## src/rtl/mux_sched_pkg.sv

```systemverilog
// Shared types and helpers for the 4:1 round-robin select scheduler.
//   state_t       : scheduler FSM states (IDLE, GRANT)
//   owner_t       : 2-bit requester index
//   owner_onehot  : converts an owner index to its one-hot request mask
package mux_sched_pkg;

    typedef enum logic {
        IDLE  = 1'b0,
        GRANT = 1'b1
    } state_t;

    typedef logic [1:0] owner_t;

    function automatic logic [3:0] owner_onehot(input owner_t o);
        return 4'b0001 << o;
    endfunction

endpackage

```

## src/rtl/rr_pick4.sv

```systemverilog
// Combinational round-robin pick over four requesters.
// The search starts at last+1 (mod 4) and wraps, so "last" gets lowest priority.
//   req   [3:0] : request vector
//   last  [1:0] : previous owner index
//   idx   [1:0] : chosen requester (equals last when nothing is found)
//   found       : high when any request bit is set
module rr_pick4
    import mux_sched_pkg::*;
(
    input  logic [3:0] req,
    input  owner_t     last,
    output owner_t     idx,
    output logic       found
);

    owner_t cand;

    always_comb begin
        idx   = last;
        found = 1'b0;
        cand  = last;
        // k = 1,2,3,4 maps to offsets 1,2,3,0 so "last" itself is tried last
        for (int unsigned k = 1; k <= 4; k++) begin
            cand = last + owner_t'(k);
            if (!found && req[cand]) begin
                idx   = cand;
                found = 1'b1;
            end
        end
    end

endmodule

```

## src/rtl/mux4_rr_sched.sv

```systemverilog
// Round-robin scheduler driving the select of a shared 4:1 datapath.
// Holds a registered one-hot grant for at most MAX_BURST cycles while other
// requesters wait, then rotates to the next pending requester.
//   clk, rst_n      : clock (rising edge) and asynchronous active-low reset
//   req  [3:0]      : level-sensitive requests, bit i = requester i
//   din0..din3      : requester data lanes, DW bits each
//   gnt  [3:0]      : registered one-hot grant, or zero when idle
//   sel  [1:0]      : registered owner index; holds its value while idle
//   dout [DW-1:0]   : combinational din[sel]
//   dout_valid      : |(gnt & req)
//   busy            : high while in GRANT
module mux4_rr_sched
    import mux_sched_pkg::*;
#(
    parameter int unsigned DW        = 8,
    parameter int unsigned MAX_BURST = 4
) (
    input  logic          clk,
    input  logic          rst_n,
    input  logic [3:0]    req,
    input  logic [DW-1:0] din0,
    input  logic [DW-1:0] din1,
    input  logic [DW-1:0] din2,
    input  logic [DW-1:0] din3,
    output logic [3:0]    gnt,
    output logic [1:0]    sel,
    output logic [DW-1:0] dout,
    output logic          dout_valid,
    output logic          busy
);

    localparam int unsigned CW = $clog2(MAX_BURST) + 1;
    localparam logic [CW-1:0] CNT_LAST = CW'(MAX_BURST - 1);

    state_t        state;
    owner_t        last;
    logic [CW-1:0] cnt;

    owner_t     pick_all_idx;
    logic       pick_all_found;
    owner_t     pick_oth_idx;
    logic       pick_oth_found;
    logic [3:0] req_others;

    // In GRANT, sel is the current owner; mask it out for burst-expiry handoff.
    assign req_others = req & ~owner_onehot(sel);

    rr_pick4 u_pick_all (
        .req   (req),
        .last  (last),
        .idx   (pick_all_idx),
        .found (pick_all_found)
    );

    rr_pick4 u_pick_oth (
        .req   (req_others),
        .last  (last),
        .idx   (pick_oth_idx),
        .found (pick_oth_found)
    );

    always_ff @(posedge clk or negedge rst_n) begin
        if (!rst_n) begin
            state <= IDLE;
            last  <= 2'b11;
            cnt   <= '0;
            gnt   <= '0;
            sel   <= 2'b00;
        end else begin
            case (state)
                IDLE: begin
                    if (pick_all_found) begin
                        state <= GRANT;
                        sel   <= pick_all_idx;
                        gnt   <= owner_onehot(pick_all_idx);
                        last  <= pick_all_idx;
                        cnt   <= '0;
                    end
                end
                GRANT: begin
                    if (!req[sel]) begin
                        // Owner released; req already excludes it, so a full pick
                        // hands off without a gap cycle.
                        if (pick_all_found) begin
                            sel  <= pick_all_idx;
                            gnt  <= owner_onehot(pick_all_idx);
                            last <= pick_all_idx;
                            cnt  <= '0;
                        end else begin
                            state <= IDLE;
                            gnt   <= '0;
                            cnt   <= '0;
                        end
                    end else if (cnt == CNT_LAST) begin
                        if (pick_oth_found) begin
                            sel  <= pick_oth_idx;
                            gnt  <= owner_onehot(pick_oth_idx);
                            last <= pick_oth_idx;
                        end else begin
                            last <= sel;
                        end
                        cnt <= '0;
                    end else begin
                        cnt <= cnt + CW'(1);
                    end
                end
                default: begin
                    state <= IDLE;
                    gnt   <= '0;
                    cnt   <= '0;
                end
            endcase
        end
    end

    always_comb begin
        dout = din0;
        case (sel)
            2'd0:    dout = din0;
            2'd1:    dout = din1;
            2'd2:    dout = din2;
            default: dout = din3;
        endcase
    end

    assign dout_valid = |(gnt & req);
    assign busy       = (state == GRANT);

endmodule

```

## config.mk

```make
export PLATFORM = ihp-sg13g2
export DESIGN_NAME = mux4_rr_sched
export DESIGN_NICKNAME = d
export VERILOG_FILES = /design/src/rtl/mux_sched_pkg.sv /design/src/rtl/rr_pick4.sv /design/src/rtl/mux4_rr_sched.sv
export SDC_FILE = /design/constraint.sdc
export NUM_CORES = 1
export LEC_CHECK = 0
export BUFFER_PORTS_ARGS = -buffer_cell sg13g2_buf_1
export CAP_MARGIN = 20
export CORE_MARGIN = 20
export CORE_UTILIZATION = 38
export CTS_CLUSTER_DIAMETER = 200
export CTS_CLUSTER_SIZE = 4
export DETAILED_ROUTE_END_ITERATION = 6
export GPL_TIMING_DRIVEN = 0
export PLACE_DENSITY = 0.64
export SLEW_MARGIN = 10
export SYNTH_ARGS = -nofsm -noshare
export SYNTH_HDL_FRONTEND = slang
export SYNTH_SLANG_ARGS = --single-unit
```

## constraint.sdc

```tcl
create_clock -name clk -period 1.7 [get_ports clk]
set_input_delay 0.51 -clock clk [delete_from_list [all_inputs] [get_ports clk]]
set_output_delay 0.51 -clock clk [all_outputs]
set_load 0.03 [all_outputs]
```

== Word level (Yosys, flattened, before mapping) ==
Cells that the tools add are included.
Word-level totals
  flip-flop bits (word level): 12
  logic and storage cells: 98
Cells by class
  add/subtract/negate cells: 4
  $lt $le $gt $ge: 5
  equal/unequal tests: 6
  shift-type cells: 3
  muxes and demuxes: 56
  bitwise logic cells: 4
  reduce and logical (&&, ||, !) cells: 15
Operators by type and width (number)
  2-bit two-way mux: 14
  8-bit one-hot mux with 3 select lines: 1
  4-bit two-way mux: 5
  1-bit two-way mux: 19
  1-bit binary-select mux with 2-bit select: 9
  2-bit by 3-bit < comparator with 1-bit output (second input constant): 5
  1-bit by 2-bit << shifter with 4-bit output (first input constant): 3
  3-bit two-way mux: 3
  4-bit bitwise AND: 2
  2-bit one-hot mux with 2 select lines: 2
  4-bit one-hot mux with 2 select lines: 1
  1-bit logical AND: 6
  1-bit zero test: 6
  3-bit one-hot mux with 2 select lines: 1
  2-bit adder (second input constant): 2
  4-bit NOT: 1
  4-bit OR reduction: 1
  3-bit by 1-bit adder with 3-bit output (second input constant): 1
  3-bit by 2-bit equality test with 1-bit output (second input constant): 1
  3-bit by 2-bit inequality test with 1-bit output (second input constant): 1
  3-bit inequality test (second input constant): 1
  3-bit AND reduction: 1
  2-bit by 1-bit adder with 2-bit output (second input constant): 1
  2-bit by 1-bit equality test with 1-bit output (second input constant): 1
  other kinds (5): 5

== Longest topological paths before layout ==
Gate-level depths: netlist of run 1.
  depth after elaboration: 20
  gate-level depth with buffers: 8
  depth with buffers taken out: 6

== Hierarchy ==
A second synthesis of run 1 with hierarchy kept.
Unflattened totals
  cells, all modules: 124
  area, all modules: 1875.9 µm²
By module, submodules not included
  mux4_rr_sched: times used 1, cells each 95, area an instance 1589.3 µm²
  rr_pick4 (u_pick_all): times used 1, cells each 15, area an instance 152.4 µm²
  rr_pick4 (u_pick_oth): times used 1, cells each 14, area an instance 134.2 µm²

== Worst setup path after synthesis of run 1 ==
No wires, ideal clock.
  path kind: register to output
  from: register sel[0]
  to: output dout[0]
  arrival: 1142 ps
  required time: 1190 ps
  slack: 48 ps
  stages on the path, launching flop included: 4
  buffers on the path: 2
  cell sequence: dfrbpq_1 buf_8 buf_1 mux4_1
On the way
  cells in the longest elaborated chain, start to end: 2
  elaborated cells between the ends (all ways): 4
Ends and longest elaborated chain
  start, declared: line mux4_rr_sched.sv:26  | output logic [1:0] sel,
  start signal, assigned: line mux4_rr_sched.sv:74  | sel <= pick_all_idx;
  start signal, assigned: line mux4_rr_sched.sv:85  | sel <= pick_all_idx;
  start signal, assigned: line mux4_rr_sched.sv:96  | sel <= pick_oth_idx;
  2-bit equality test, or another cell as far along: line mux4_rr_sched.sv:118  | case (sel)
  8-bit one-hot mux with 3 select lines *: line mux4_rr_sched.sv:118
  end, declared: line mux4_rr_sched.sv:27  | output logic [DW-1:0] dout,
Every way passes the cells marked *; elsewhere a longest branch is shown, timed or not.

== Worst setup path in the final report of run 1 ==
  from: input req[0]
  to: output dout_valid
On the way
  cells in the longest elaborated chain, start to end: 2
Ends and longest elaborated chain
  start, declared: line mux4_rr_sched.sv:20  | input logic [3:0] req,
  4-bit bitwise AND: line mux4_rr_sched.sv:126  | assign dout_valid = |(gnt & req);
  4-bit OR reduction: line mux4_rr_sched.sv:126
  end, declared: line mux4_rr_sched.sv:28  | output logic dout_valid,
Every way passes these cells.

==> results of run 1 <==
cells by family after synthesis:
family | after synthesis | synth area share [%]
and+or+nand+nor | 89 | 33.19
AOI/OAI and AO/OA | 42 | 18.08
buffers and inverters | 19 | 6.930
muxes | 15 | 18.16
DFF | 12 | 23.64
area by class of cell:
cell class / instances / area, sq um / share of cell area, %
multi-input cells: 146 / 1738 / 53.91
repair buffers: 76 / 660.4 / 20.48
flip-flops and latches: 12 / 591.5 / 18.35
plain buffers: 12 / 152.4 / 4.727
clock buffers: 3 / 43.55 / 1.351
inverters: 7 / 38.10 / 1.182
power by group through the flow:
stage          sequential (mW)  combinational [mW]  clock (mW)
5_1_grt                  0.587                1.81       0.137
6_report                 0.578                1.67       0.124
4_1_cts                  0.588                1.57       0.128
3_3_place_gp             0.599                1.44           0
3_5_place_dp             0.598                1.48           0
2_1_floorplan            0.632                1.09           0
layout by cell type (no fill, tap or decap), types with 5 or more instances in the layout:
cell type | netlist | final
sg13g2_a22oi_1 | 11 | 11
sg13g2_nor3_1 | 5 | 5
sg13g2_nand2_1 | 12 | 12
sg13g2_a21o_1 | 9 | 9
sg13g2_nand2b_1 | 6 | 6
sg13g2_buf_1 | 2 | 54
sg13g2_or3_1 | 5 | 5
sg13g2_nor2_1 | 13 | 13
sg13g2_and2_1 | 5 | 5
sg13g2_nand3_1 | 14 | 14
sg13g2_a21oi_1 | 10 | 10
sg13g2_or2_1 | 7 | 7
sg13g2_buf_4 | 0 | 5
sg13g2_nor2b_1 | 7 | 7
sg13g2_mux2_1 | 6 | 6
sg13g2_dfrbpq_1 | 12 | 10
sg13g2_inv_1 | 7 | 7
sg13g2_o21ai_1 | 9 | 9
sg13g2_mux4_1 | 9 | 9
sg13g2_buf_8 | 2 | 7
sg13g2_buf_2 | 8 | 25
sg13g2_and3_1 | 5 | 5
worst register-to-register path: stages (launching register included):
cell,delay (ns)
sg13g2_dfrbpq_2,0.20
sg13g2_buf_1,0.13
sg13g2_nand2b_1,0.14
sg13g2_nand3_1,0.14
sg13g2_a221oi_1,0.23
sg13g2_or2_1,0.14
sg13g2_mux2_1,0.17
sg13g2_a221oi_1,0.16
sequential cells by signal (all words and copies together) (netlist names):
| signal | cells |
|---|---|
| last | 2 |
| gnt | 4 |
| busy | 1 |
| cnt | 3 |
| sel | 2 |
metal layers:
| metal | vias to the layer above | global-route usage (%) | share of wire [%] |
|---|---|---|---|
| Metal1 | 836 | - | - |
| Metal2 | 734 | 15.91 | 50 |
| Metal3 | 43 | 10.93 | 47 |
| Metal4 | 0 | 0 | 3.5 |
| Metal5 | - | 0 | 0 |
stage by stage:
stage	area, sq um	hold WS [ns]	total power, mW	TNS, ns	cells
CTS	3097	0.2965	2.290	0	250
global placement	2865	0.2798	2.038	-0.8632	229
finish	3224	0.2924	2.376	0	256
global route	3224	0.3149	2.530	-0.006034	256
detailed placement	2967	0.2833	2.082	-4.376	243
floorplan	2488	0.2659	1.718	0	177
final timing paths:
| check | start | end | slack [ns] |
|---|---|---|---|
| max | req[0] | dout_valid | 0.08 |
| min | cnt[2] | cnt[2] | 0.29 |
| max reg2reg | sel[1] | last[1] | 0.24 |
| min reg2reg | cnt[2] | cnt[2] | 0.29 |
| max in group asynchronous | rst_n | busy | 0.90 |
| min in group asynchronous | rst_n | gnt[3] | 0.68 |
what timing repair did:
action | 4_1_cts | 5_1_grt
setup buffers | 4 | 6
setup endpoints to repair | 15 | 17
pin swaps | 3 | 6
gates resized for setup | 23 | 11
==> out/results.md, run 1 <==
- routed length on Metal2: 3430 um
- cell with the most instances after synthesis: sg13g2_nand3_1
- average wire length per cell after detail routing: 27.03 um
- total wire length after detailed routing: 6920 um
- root buffer cell: sg13g2_buf_4
- Antenna Violating Nets Remaining: 0
- DR WL Metal4: 243 um
- required time of the critical path: 1.19 ns
- maximum clock frequency: 0.6164 GHz
- max-cap violation count: 0
- share of the cycle needed by the critical path after routing: 95.44%
- family with the most delay on the worst path: buffers and inverters
- Final GP Congestion: 0.6223
- final slew viol count: 0
- number of hold buffers added after cts: 0
- library cell with the largest summed area after synthesis: sg13g2_dfrbpq_1
- list of cells traversed by the critical path: buf_2, buf_2, buf_2, a22oi_1, nand2_1, buf_2
- Nets: 296
- power density of the placed cells: 736.8 nW/um^2
- post-detailed-placement half-perimeter wirelength: 5754 um
- result of the run: completed
- Worst Path Arrival: 1.11 ns
- critical path launch point type: primary input
- type of the worst min-delay path: flop to flop
- pin count of the biggest net entering global routing: 9
- minimum period implied by the final worst setup slack: 1.622 ns
- effective utilization at floorplan: 40.80%
- Tap Count: 0
- pre-CTS setup slack: -0.3550 ns
- clk sink count: 12
- growth of design area from synthesis to finish: 29.61%
- Post-Synthesis Mean Instance Area: 14.05 sq um
- worst supply voltage drop on vdd: 7.467 mV
- flip-flop and latch count after synthesis: 12
- power share of the clock group: 5.2%
- switching power as a share of total power: 40.59%
- diodes inserted: 0
- Max Buffers Root-to-Sink: 2
- max-fanout violation count: 0
- static leakage: 196.3 nW
- final setup slack of the worst path: 0.07760 ns
- proportion of synthesized chip area in sequential cells: 23.64%
- Filler cells: 368
- Gate Count Post-Synth: 177
- internal portion of total power: 1.411 mW
- number of failing setup endpoints in the final timing report: 0
- worst setup path class: primary input to output port
- vias post-DR: 1613
- synthesized net count: 215
- area of the core region: 6096 sq um
- Yosys warning total: 1
- count of distinct cell types in the synthesized netlist: 28
- leading cell types by count after synthesis: sg13g2_nand3_1, sg13g2_nor2_1, sg13g2_dfrbpq_1, sg13g2_nand2_1, sg13g2_a22oi_1
- Final Hold Vio Count: 0
- number of antenna violations at the first check in global routing: 0
- worst-case reg-to-reg path depth: 7
- fraction of final layout cells with drive strength greater than 1: 16.41%
- maximum net fanout on the critical path: 8
- I/O pin count: 54
- slowest cell delay on critical path: 0.12 ns
- transition time at the pin with the least slew margin: 0.2786 ns
- utilization after layout: 52.89%
- hold path cells: 1
- Metal3 layer wire length in the routed design: 3247 um
- number of buffers and inverters on the critical path: 4
- horizontal die dimension: 120.9 um
- via count of the first global-routing pass: 1692
- count of standard-cell rows: 20
- top area cells in the synthesized netlist: sg13g2_dfrbpq_1, sg13g2_mux4_1, sg13g2_nand3_1, sg13g2_a22oi_1, sg13g2_a21o_1
- Comb pwr share: 70.4%
- die height: 120.9 um
- clk slew on worst S/H paths: 0.04 ns
- CP most frequent cell: sg13g2_buf_2
- total grt overflow: 0
- setup skew after layout: 0.0006437 ns
- floorplan die area: 14620 sq um
- DRC violations left: 0
- average via count per standard cell: 6.301
- CTS tree: done
- insertion delay to the later sink of the worst-skew pair: 0.17 ns
- total clock buffers created by CTS: 3
- Buffers on Ports: 52
- drt first-iter violations: 118
- Synth top area share: 23.64%
- relative slew slack: 88.89%
- critical path depth in cells: 6
- switching pwr: 0.9643 mW
- total iterations of the first detailed-routing run: 4
- GR Util All Layers: 6.563%
- commonest register cell after synthesis: sg13g2_dfrbpq_1
- slowest CP cell: sg13g2_buf_2
- Post-Synthesis Cell Area: 2488 sq um
- proportion of power drawn by flip-flops and latches: 24.3%
- number of H-tree branching levels: 1
- Worst Setup End Kind: output port
- global-route wire length before repair: 10730 um
Note: power is estimated with default switching activity, not from simulation.
==> run 2: changes to the inputs <==
--- a/constraint.sdc
+++ b/constraint.sdc
@@ -3,2 +3,2 @@
 set_output_delay 0.51 -clock clk [all_outputs]
-set_load 0.03 [all_outputs]
+set_load 0.01 [all_outputs]
==> run 2 against run 1 <==
Net effect:
- clock power is essentially flat
- total power shrank 5.5%
- die area is the same
- register-to-register slack lost 0.03 ns
- global-route usage grew 0.13 points
- combinational power shrank 8%
- hold slack gained 0.0014 ns
- design area shrank 0.23%
==> out/results.md, run 2 (synthesized netlist as in run 1, its figures left out) <==
- area of the core region: 6096 sq um, unchanged
- minimum period implied by the final worst setup slack: 1.632 ns, was 1.622 ns
- share of the cycle needed by the critical path after routing: 96.01%, was 95.44%
- post-detailed-placement half-perimeter wirelength: 5754 um, unchanged
- total clock buffers created by CTS: 3, unchanged
- Final GP Congestion: 0.6223, unchanged
- final slew viol count: 0, unchanged
- Metal3 layer wire length in the routed design: 3251 um, was 3247 um
- proportion of power drawn by flip-flops and latches: 25.9%, was 24.3%
- Tap Count: 0, unchanged
- fraction of final layout cells with drive strength greater than 1: 13.23%, was 16.41%
- I/O pin count: 54, unchanged
- transition time at the pin with the least slew margin: 0.2844 ns, was 0.2786 ns
- insertion delay to the later sink of the worst-skew pair: 0.17 ns, about the same
- Comb pwr share: 68.6%, was 70.4%
- total iterations of the first detailed-routing run: 4, unchanged
- floorplan die area: 14620 sq um, unchanged
- switching power as a share of total power: 38.01%, was 40.59%
- relative slew slack: 88.66%, was 88.89%
- Nets: 297, was 296
- maximum clock frequency: 0.6127 GHz, was 0.6164 GHz
- registers with the highest flip-flop counts: gnt x4, cnt x3, unchanged
- Worst Setup End Kind: flop, was output port
- global-route wire length before repair: 10970 um, was 10730 um
- max-cap violation count: 0, unchanged
- CTS tree: done, unchanged
- commonest cells after routing, fill and taps aside: sg13g2_buf_1, sg13g2_buf_2, sg13g2_nand3_1, unchanged
- Final Hold Vio Count: 0, unchanged
- total grt overflow: 0, unchanged
- diodes inserted: 0, unchanged
- type of the worst min-delay path: flop to flop, unchanged
- power share of the clock group: 5.5%, was 5.2%
- area of the multi-input gates: 1738 sq um, unchanged
- average via count per standard cell: 6.292, was 6.301
- DR WL Metal4: 120 um, was 243 um
- clk slew on worst S/H paths: 0.04 ns, about the same
- horizontal die dimension: 120.9 um, unchanged
- drt first-iter violations: 125, was 118
- Antenna Violating Nets Remaining: 0, unchanged
- switching pwr: 0.8536 mW, was 0.9643 mW
- worst setup path class: primary input to flop, was primary input to output port
- final setup slack of the worst path: 0.06783 ns, was 0.07760 ns
- power density of the placed cells: 698.2 nW/um^2, was 736.8 nW/um^2
- clk sink count: 12, unchanged
- minimum hold slack: 0.2939 ns, was 0.2924 ns
- die height: 120.9 um, unchanged
- result of the run: completed, unchanged
- static leakage: 197.4 nW, was 196.3 nW
- pin count of the biggest net entering global routing: 9, unchanged
- worst supply voltage drop on vdd: 6.707 mV, was 7.467 mV
- max-fanout violation count: 0, unchanged
- most flop-heavy register: gnt, unchanged
- routed length on Metal2: 3599 um, was 3430 um
- utilization after layout: 52.77%, was 52.89%
- via count of the first global-routing pass: 1710, was 1692
- commonest non-fill, non-tap cell in the layout: sg13g2_buf_1, unchanged
- DRC violations left: 0, unchanged
- Max Buffers Root-to-Sink: 2, unchanged
- total wire length after detailed routing: 6971 um, was 6920 um
- required time of the critical path: 1.72 ns, was 1.19 ns
- GR Util All Layers: 6.692%, was 6.563%
- Buffers on Ports: 52, unchanged
- Worst Path Arrival: 1.65 ns, was 1.11 ns
- critical path launch point type: primary input, unchanged
- maximum net fanout on the critical path: 8, unchanged
- growth of design area from synthesis to finish: 29.32%, was 29.61%
- root buffer cell: sg13g2_buf_4, unchanged
- internal portion of total power: 1.392 mW, was 1.411 mW
- number of H-tree branching levels: 1, unchanged
- Largest register FFs: 4, unchanged
- vias post-DR: 1617, was 1613
- number of failing setup endpoints in the final timing report: 0, unchanged
- pre-CTS setup slack: -0.3550 ns, unchanged
- count of standard-cell rows: 20, unchanged
- number of antenna violations at the first check in global routing: 0, unchanged
- combined flip-flop and latch cell area: 591.5 sq um, unchanged
- average wire length per cell after detail routing: 27.12 um, was 27.03 um
- Filler cells: 367, was 368
- setup skew after layout: 0.001568 ns, was 0.0006437 ns
- effective utilization at floorplan: 40.80%, unchanged
-- run 2: area by class of cell --
class	instances	share of cell area, %
Buffer	12	4.738
Clock buffer	3	1.354
Inverter	7	1.184
Multi-Input combinational cell	146	54.03
Sequential cell	12	18.39
Timing Repair Buffer	77	20.30
-- run 2: path summary, 6_finish.rpt --
path,from,endpoint,slack (ns),cells past startpoint
setup / recovery,req[3],last[1],0.07,8
hold / removal,cnt[2],cnt[2],0.29,1
setup reg to reg,last[0],last[1],0.21,8
hold reg to reg,cnt[2],cnt[2],0.29,1
max in group asynchronous,rst_n,sel[0],0.90,2
min in group asynchronous,rst_n,gnt[3],0.67,2
-- run 2: critical path, stage by stage --
cell and delay (ns):
sg13g2_buf_1 0.11, sg13g2_buf_2 0.11, sg13g2_buf_4 0.12, sg13g2_a21oi_1 0.09, sg13g2_a221oi_1 0.24, sg13g2_or2_1 0.14
sg13g2_mux2_1 0.16, sg13g2_a221oi_1 0.16
-- run 2: per-layer routing --
layer	GRT usage, %	part of all wire (%)	up-vias
Metal1	-	-	838
Metal3	10.98	47	32
Metal2	16.44	52	747
Metal5	0	0	-
Metal4	0	1.7	0
-- run 2: what timing repair did --
action                     CTS  global route
setup buffers                6             5
resized for setup           15            10
hold buffers                 0             0
setup endpoints to repair   15            17
pin swaps                    5             4
-- run 2: power groups by stage --
stage | logic, mW | registers, mW | clock network [mW]
finish | 1.54 | 0.582 | 0.124
global route | 1.67 | 0.589 | 0.137
CTS | 1.48 | 0.598 | 0.128
detailed placement | 1.36 | 0.598 | 0
global placement | 1.32 | 0.599 | 0
floorplan | 1.01 | 0.592 | 0
-- run 2: per-stage QoR --
step,cells,cell area [sq um],setup TNS [ns],power (mW)
finish,257,3217,0,2.246
global route,257,3217,-0.004542,2.399
CTS,252,3128,0,2.209
detailed placement,243,2967,-3.942,1.962
global placement,229,2865,-0.5021,1.918
floorplan,177,2488,0,1.598
==> run 3: changes to the inputs <==
CELL_PAD_IN_SITES_DETAIL_PLACEMENT = 0   (was not set)
CELL_PAD_IN_SITES_GLOBAL_PLACEMENT = 1   (was not set)
CORE_UTILIZATION = 36   (was 38)
PLACE_DENSITY = 0.82   (was 0.64)
SYNTH_HIERARCHICAL = 1   (was not set)
==> run 3 against run 2 <==
Net effect:
- combinational power decreased by 30%
- wire length decreased by 26%
- non-clock buffer count decreased by 23
- utilization decreased by 3.9 points
- synthesized cell count decreased by 30%
- via count decreased by 25%
- total power decreased by 19%
- global-route usage decreased by 1.1 points
- sequential power increased by 5.7%
- critical endpoint is now dout[3]
- largest cell class unchanged
==> out/results.md, run 3 <==
- worst-case reg-to-reg path depth: 8, unchanged
- Filler cells: 298, was 367
- Synth top area share: 31.34%, was 23.64%
- number of failing setup endpoints in the final timing report: 0, unchanged
- final slew viol count: 0, unchanged
- commonest cells after routing, fill and taps aside: sg13g2_buf_1, sg13g2_inv_1, sg13g2_a21oi_1, sg13g2_dfrbpq_1, sg13g2_nand2_1, was sg13g2_buf_1, sg13g2_buf_2, sg13g2_nand3_1
- share of the cycle needed by the critical path after routing: 94.62%, was 96.01%
- pin count of the biggest net entering global routing: 9, unchanged
- Antenna Violating Nets Remaining: 0, unchanged
- synthesized net count: 162, was 215
- CTS tree: done, unchanged
- commonest register cell after synthesis: sg13g2_dfrbpq_1, unchanged
- relative slew slack: 88.92%, was 88.66%
- drt first-iter violations: 112, was 125
- effective utilization at floorplan: 38.30%, was 40.80%
- count of placed standard cells in the final layout, fillers left out: 189, was 257
- destination of the worst register-to-register timing path: gnt[1], was last[1]
- growth of design area from synthesis to finish: 27.66%, was 29.32%
- horizontal die dimension: 112.2 um, was 120.9 um
- library cell with the largest summed area after synthesis: sg13g2_dfrbpq_1, unchanged
- power density of the placed cells: 759.2 nW/um^2, was 698.2 nW/um^2
- Final GP Congestion: 0.5878, was 0.6223
- DR WL Metal4: 168 um, was 120 um
- setup skew after layout: 0.005267 ns, was 0.001568 ns
- most flop-heavy register: gnt, unchanged
- proportion of synthesized chip area in sequential cells: 31.34%, was 23.64%
- static leakage: 166.6 nW, was 197.4 nW
- launch instance of the worst min-delay path: cnt[2], unchanged
- critical path launch point type: flop, was primary input
- maximum net fanout on the critical path: 8, unchanged
- total grt overflow: 0, unchanged
- destination of the worst hold path: cnt[2], unchanged
- area of the multi-input gates: 1159 sq um, was 1738 sq um
- max-cap violation count: 0, unchanged
- via count of the first global-routing pass: 1205, was 1710
- flip-flop and latch count after synthesis: 12, unchanged
- Worst Path Arrival: 1.10 ns, was 1.65 ns
- R2R setup slack: 0.13 ns, was 0.21 ns
- number of H-tree branching levels: 1, unchanged
- required time of the critical path: 1.19 ns, was 1.72 ns
- commonest non-fill, non-tap cell in the layout: sg13g2_buf_1, unchanged
- total wire length after detailed routing: 5130 um, was 6971 um
- count of distinct cell types in the synthesized netlist: 21, was 28
- type of the worst min-delay path: flop to flop, unchanged
- Post-Synthesis Mean Instance Area: 15.13 sq um, was 14.05 sq um
- source of the worst register-to-register timing path: sel[0], was last[0]
- utilization after layout: 48.89%, was 52.77%
- Worst Setup End Kind: output port, was flop
- clk slew on worst S/H paths: 0.05 ns, was 0.04 ns
- routed length on Metal2: 2232 um, was 3599 um
- worst setup path class: flop to output port, was primary input to flop
- cell with the most instances after synthesis: sg13g2_inv_1, was sg13g2_nand3_1
- registers with the highest flip-flop counts: gnt x4, cnt x3, unchanged
- total clock buffers created by CTS: 3, unchanged
- Final Hold Vio Count: 0, unchanged
- DRC violations left: 0, unchanged
- maximum clock frequency: 0.6217 GHz, was 0.6127 GHz
- Max Buffers Root-to-Sink: 2, unchanged
- result of the run: completed, unchanged
- transition time at the pin with the least slew margin: 0.2779 ns, was 0.2844 ns
- vias post-DR: 1213, was 1617
- Buffers on Ports: 53, was 52
- post-detailed-placement half-perimeter wirelength: 4368 um, was 5754 um
- Gate Count Post-Synth: 124, was 177
- floorplan die area: 12590 sq um, was 14620 sq um
- worst supply voltage drop on vdd: 11.97 mV, was 6.707 mV
- hold path cells: 2, was 1
- combined flip-flop and latch cell area: 587.9 sq um, was 591.5 sq um
- area of the core region: 4899 sq um, was 6096 sq um
- number of antenna violations at the first check in global routing: 0, unchanged
- global-route wire length before repair: 7826 um, was 10970 um
- average via count per standard cell: 6.418, was 6.292
- setup TNS: 0 ns, unchanged
- clk sink count: 12, unchanged
- number of hold buffers added after cts: 0, unchanged
- die height: 112.2 um, was 120.9 um
- top area cells in the synthesized netlist: sg13g2_dfrbpq_1, sg13g2_mux4_1, sg13g2_a221oi_1, sg13g2_a21oi_1, sg13g2_inv_1, was sg13g2_dfrbpq_1, sg13g2_mux4_1, sg13g2_nand3_1, sg13g2_a22oi_1, sg13g2_a21o_1
- Yosys warning total: 5, was 1
- root buffer cell: sg13g2_buf_4, unchanged
- minimum hold slack: 0.3000 ns, was 0.2939 ns
- RSZ-0062 raised after global routing: false
- Largest register FFs: 4, unchanged
- leading cell types by count after synthesis: sg13g2_inv_1, sg13g2_a21oi_1, sg13g2_dfrbpq_1, sg13g2_nand2_1, was sg13g2_nand3_1, sg13g2_nor2_1, sg13g2_dfrbpq_1, sg13g2_nand2_1, sg13g2_a22oi_1
- I/O pin count: 54, unchanged
- max-fanout violation count: 0, unchanged
- diodes inserted: 0, unchanged
- fraction of final layout cells with drive strength greater than 1: 4.762%, was 13.23%
- Tap Count: 0, unchanged
- total iterations of the first detailed-routing run: 4, unchanged
- Post-Synthesis Cell Area: 1876 sq um, was 2488 sq um
- Metal3 layer wire length in the routed design: 2730 um, was 3251 um
- minimum period implied by the final worst setup slack: 1.609 ns, was 1.632 ns
- insertion delay to the later sink of the worst-skew pair: 0.17 ns, about the same
- highest metal layer with signal wires: Metal4, unchanged
- number of cells after detailed placement: 185, was 243
- count of standard-cell rows: 18, was 20
- average wire length per cell after detail routing: 27.14 um, was 27.12 um
- Nets: 229, was 297
- GR Util All Layers: 5.602%, was 6.692%
==> run 3: metrics by stage <==
step	setup WS (ns)	power [mW]	instance area, sq um
finish	0.09142	1.818	2395
global route	0.01370	1.939	2395
CTS	0.05108	1.801	2373
detailed placement	-0.1765	1.667	2319
global placement	-0.1524	1.613	2261
floorplan	0.2254	1.364	1876
==> run 3: cells by family after synthesis <==
logic type / Yosys count / share of synthesized area, %
buffers and inverters: 23 / 7.448
AOI/OAI and AO/OA: 35 / 20.49
muxes: 12 / 21.18
DFF: 12 / 31.34
and+or+nand+nor: 42 / 19.54
==> run 3: final cells by class <==
type / count / share of cell area, %
buffer: 4 / 1.515
clock buffer: 3 / 1.818
inverter: 19 / 4.318
multi-input combinational: 89 / 48.41
sequential: 12 / 24.55
timing repair buffer: 62 / 19.39
==> run 3: worst max-delay path: stages (launching register included) <==
cell and delay, ns:
sg13g2_dfrbpq_1 0.27, sg13g2_buf_1 0.16, sg13g2_buf_4 0.16, sg13g2_mux4_1 0.24, sg13g2_buf_1 0.09
==> run 3: power by group <==
group | switching (mW) | internal [mW]
clock | 0.0608 | 0.0650
sequential | 0.0673 | 0.548
combinational | 0.543 | 0.535
==> run 3: timing repair <==
item / 4_1_cts / 5_1_grt
pin swaps: 1 / 0
resized for setup: 2 / 4
hold endpoints to repair: 0 / 0
setup endpoints to repair: 13 / 7
setup buffers: 1 / 0
==> run 3: per-layer routing <==
metal	vias up	GRT usage, %
Metal1	607	-
Metal2	570	13.19
Metal3	36	9.618
Metal4	0	0.03890
Metal5	-	0
==> run 3: worst max path at each step <==
stage	slack [ns]	to	from
5_1_grt	0.01	gnt[1]	sel[0]
2_1_floorplan	0.23	gnt[0]	req[3]
6_report	0.09	dout[3]	sel[0]
4_1_cts	0.05	dout[4]	sel[1]
3_3_place_gp	-0.15	gnt[2]	req[3]
3_5_place_dp	-0.18	gnt[0]	req[3]
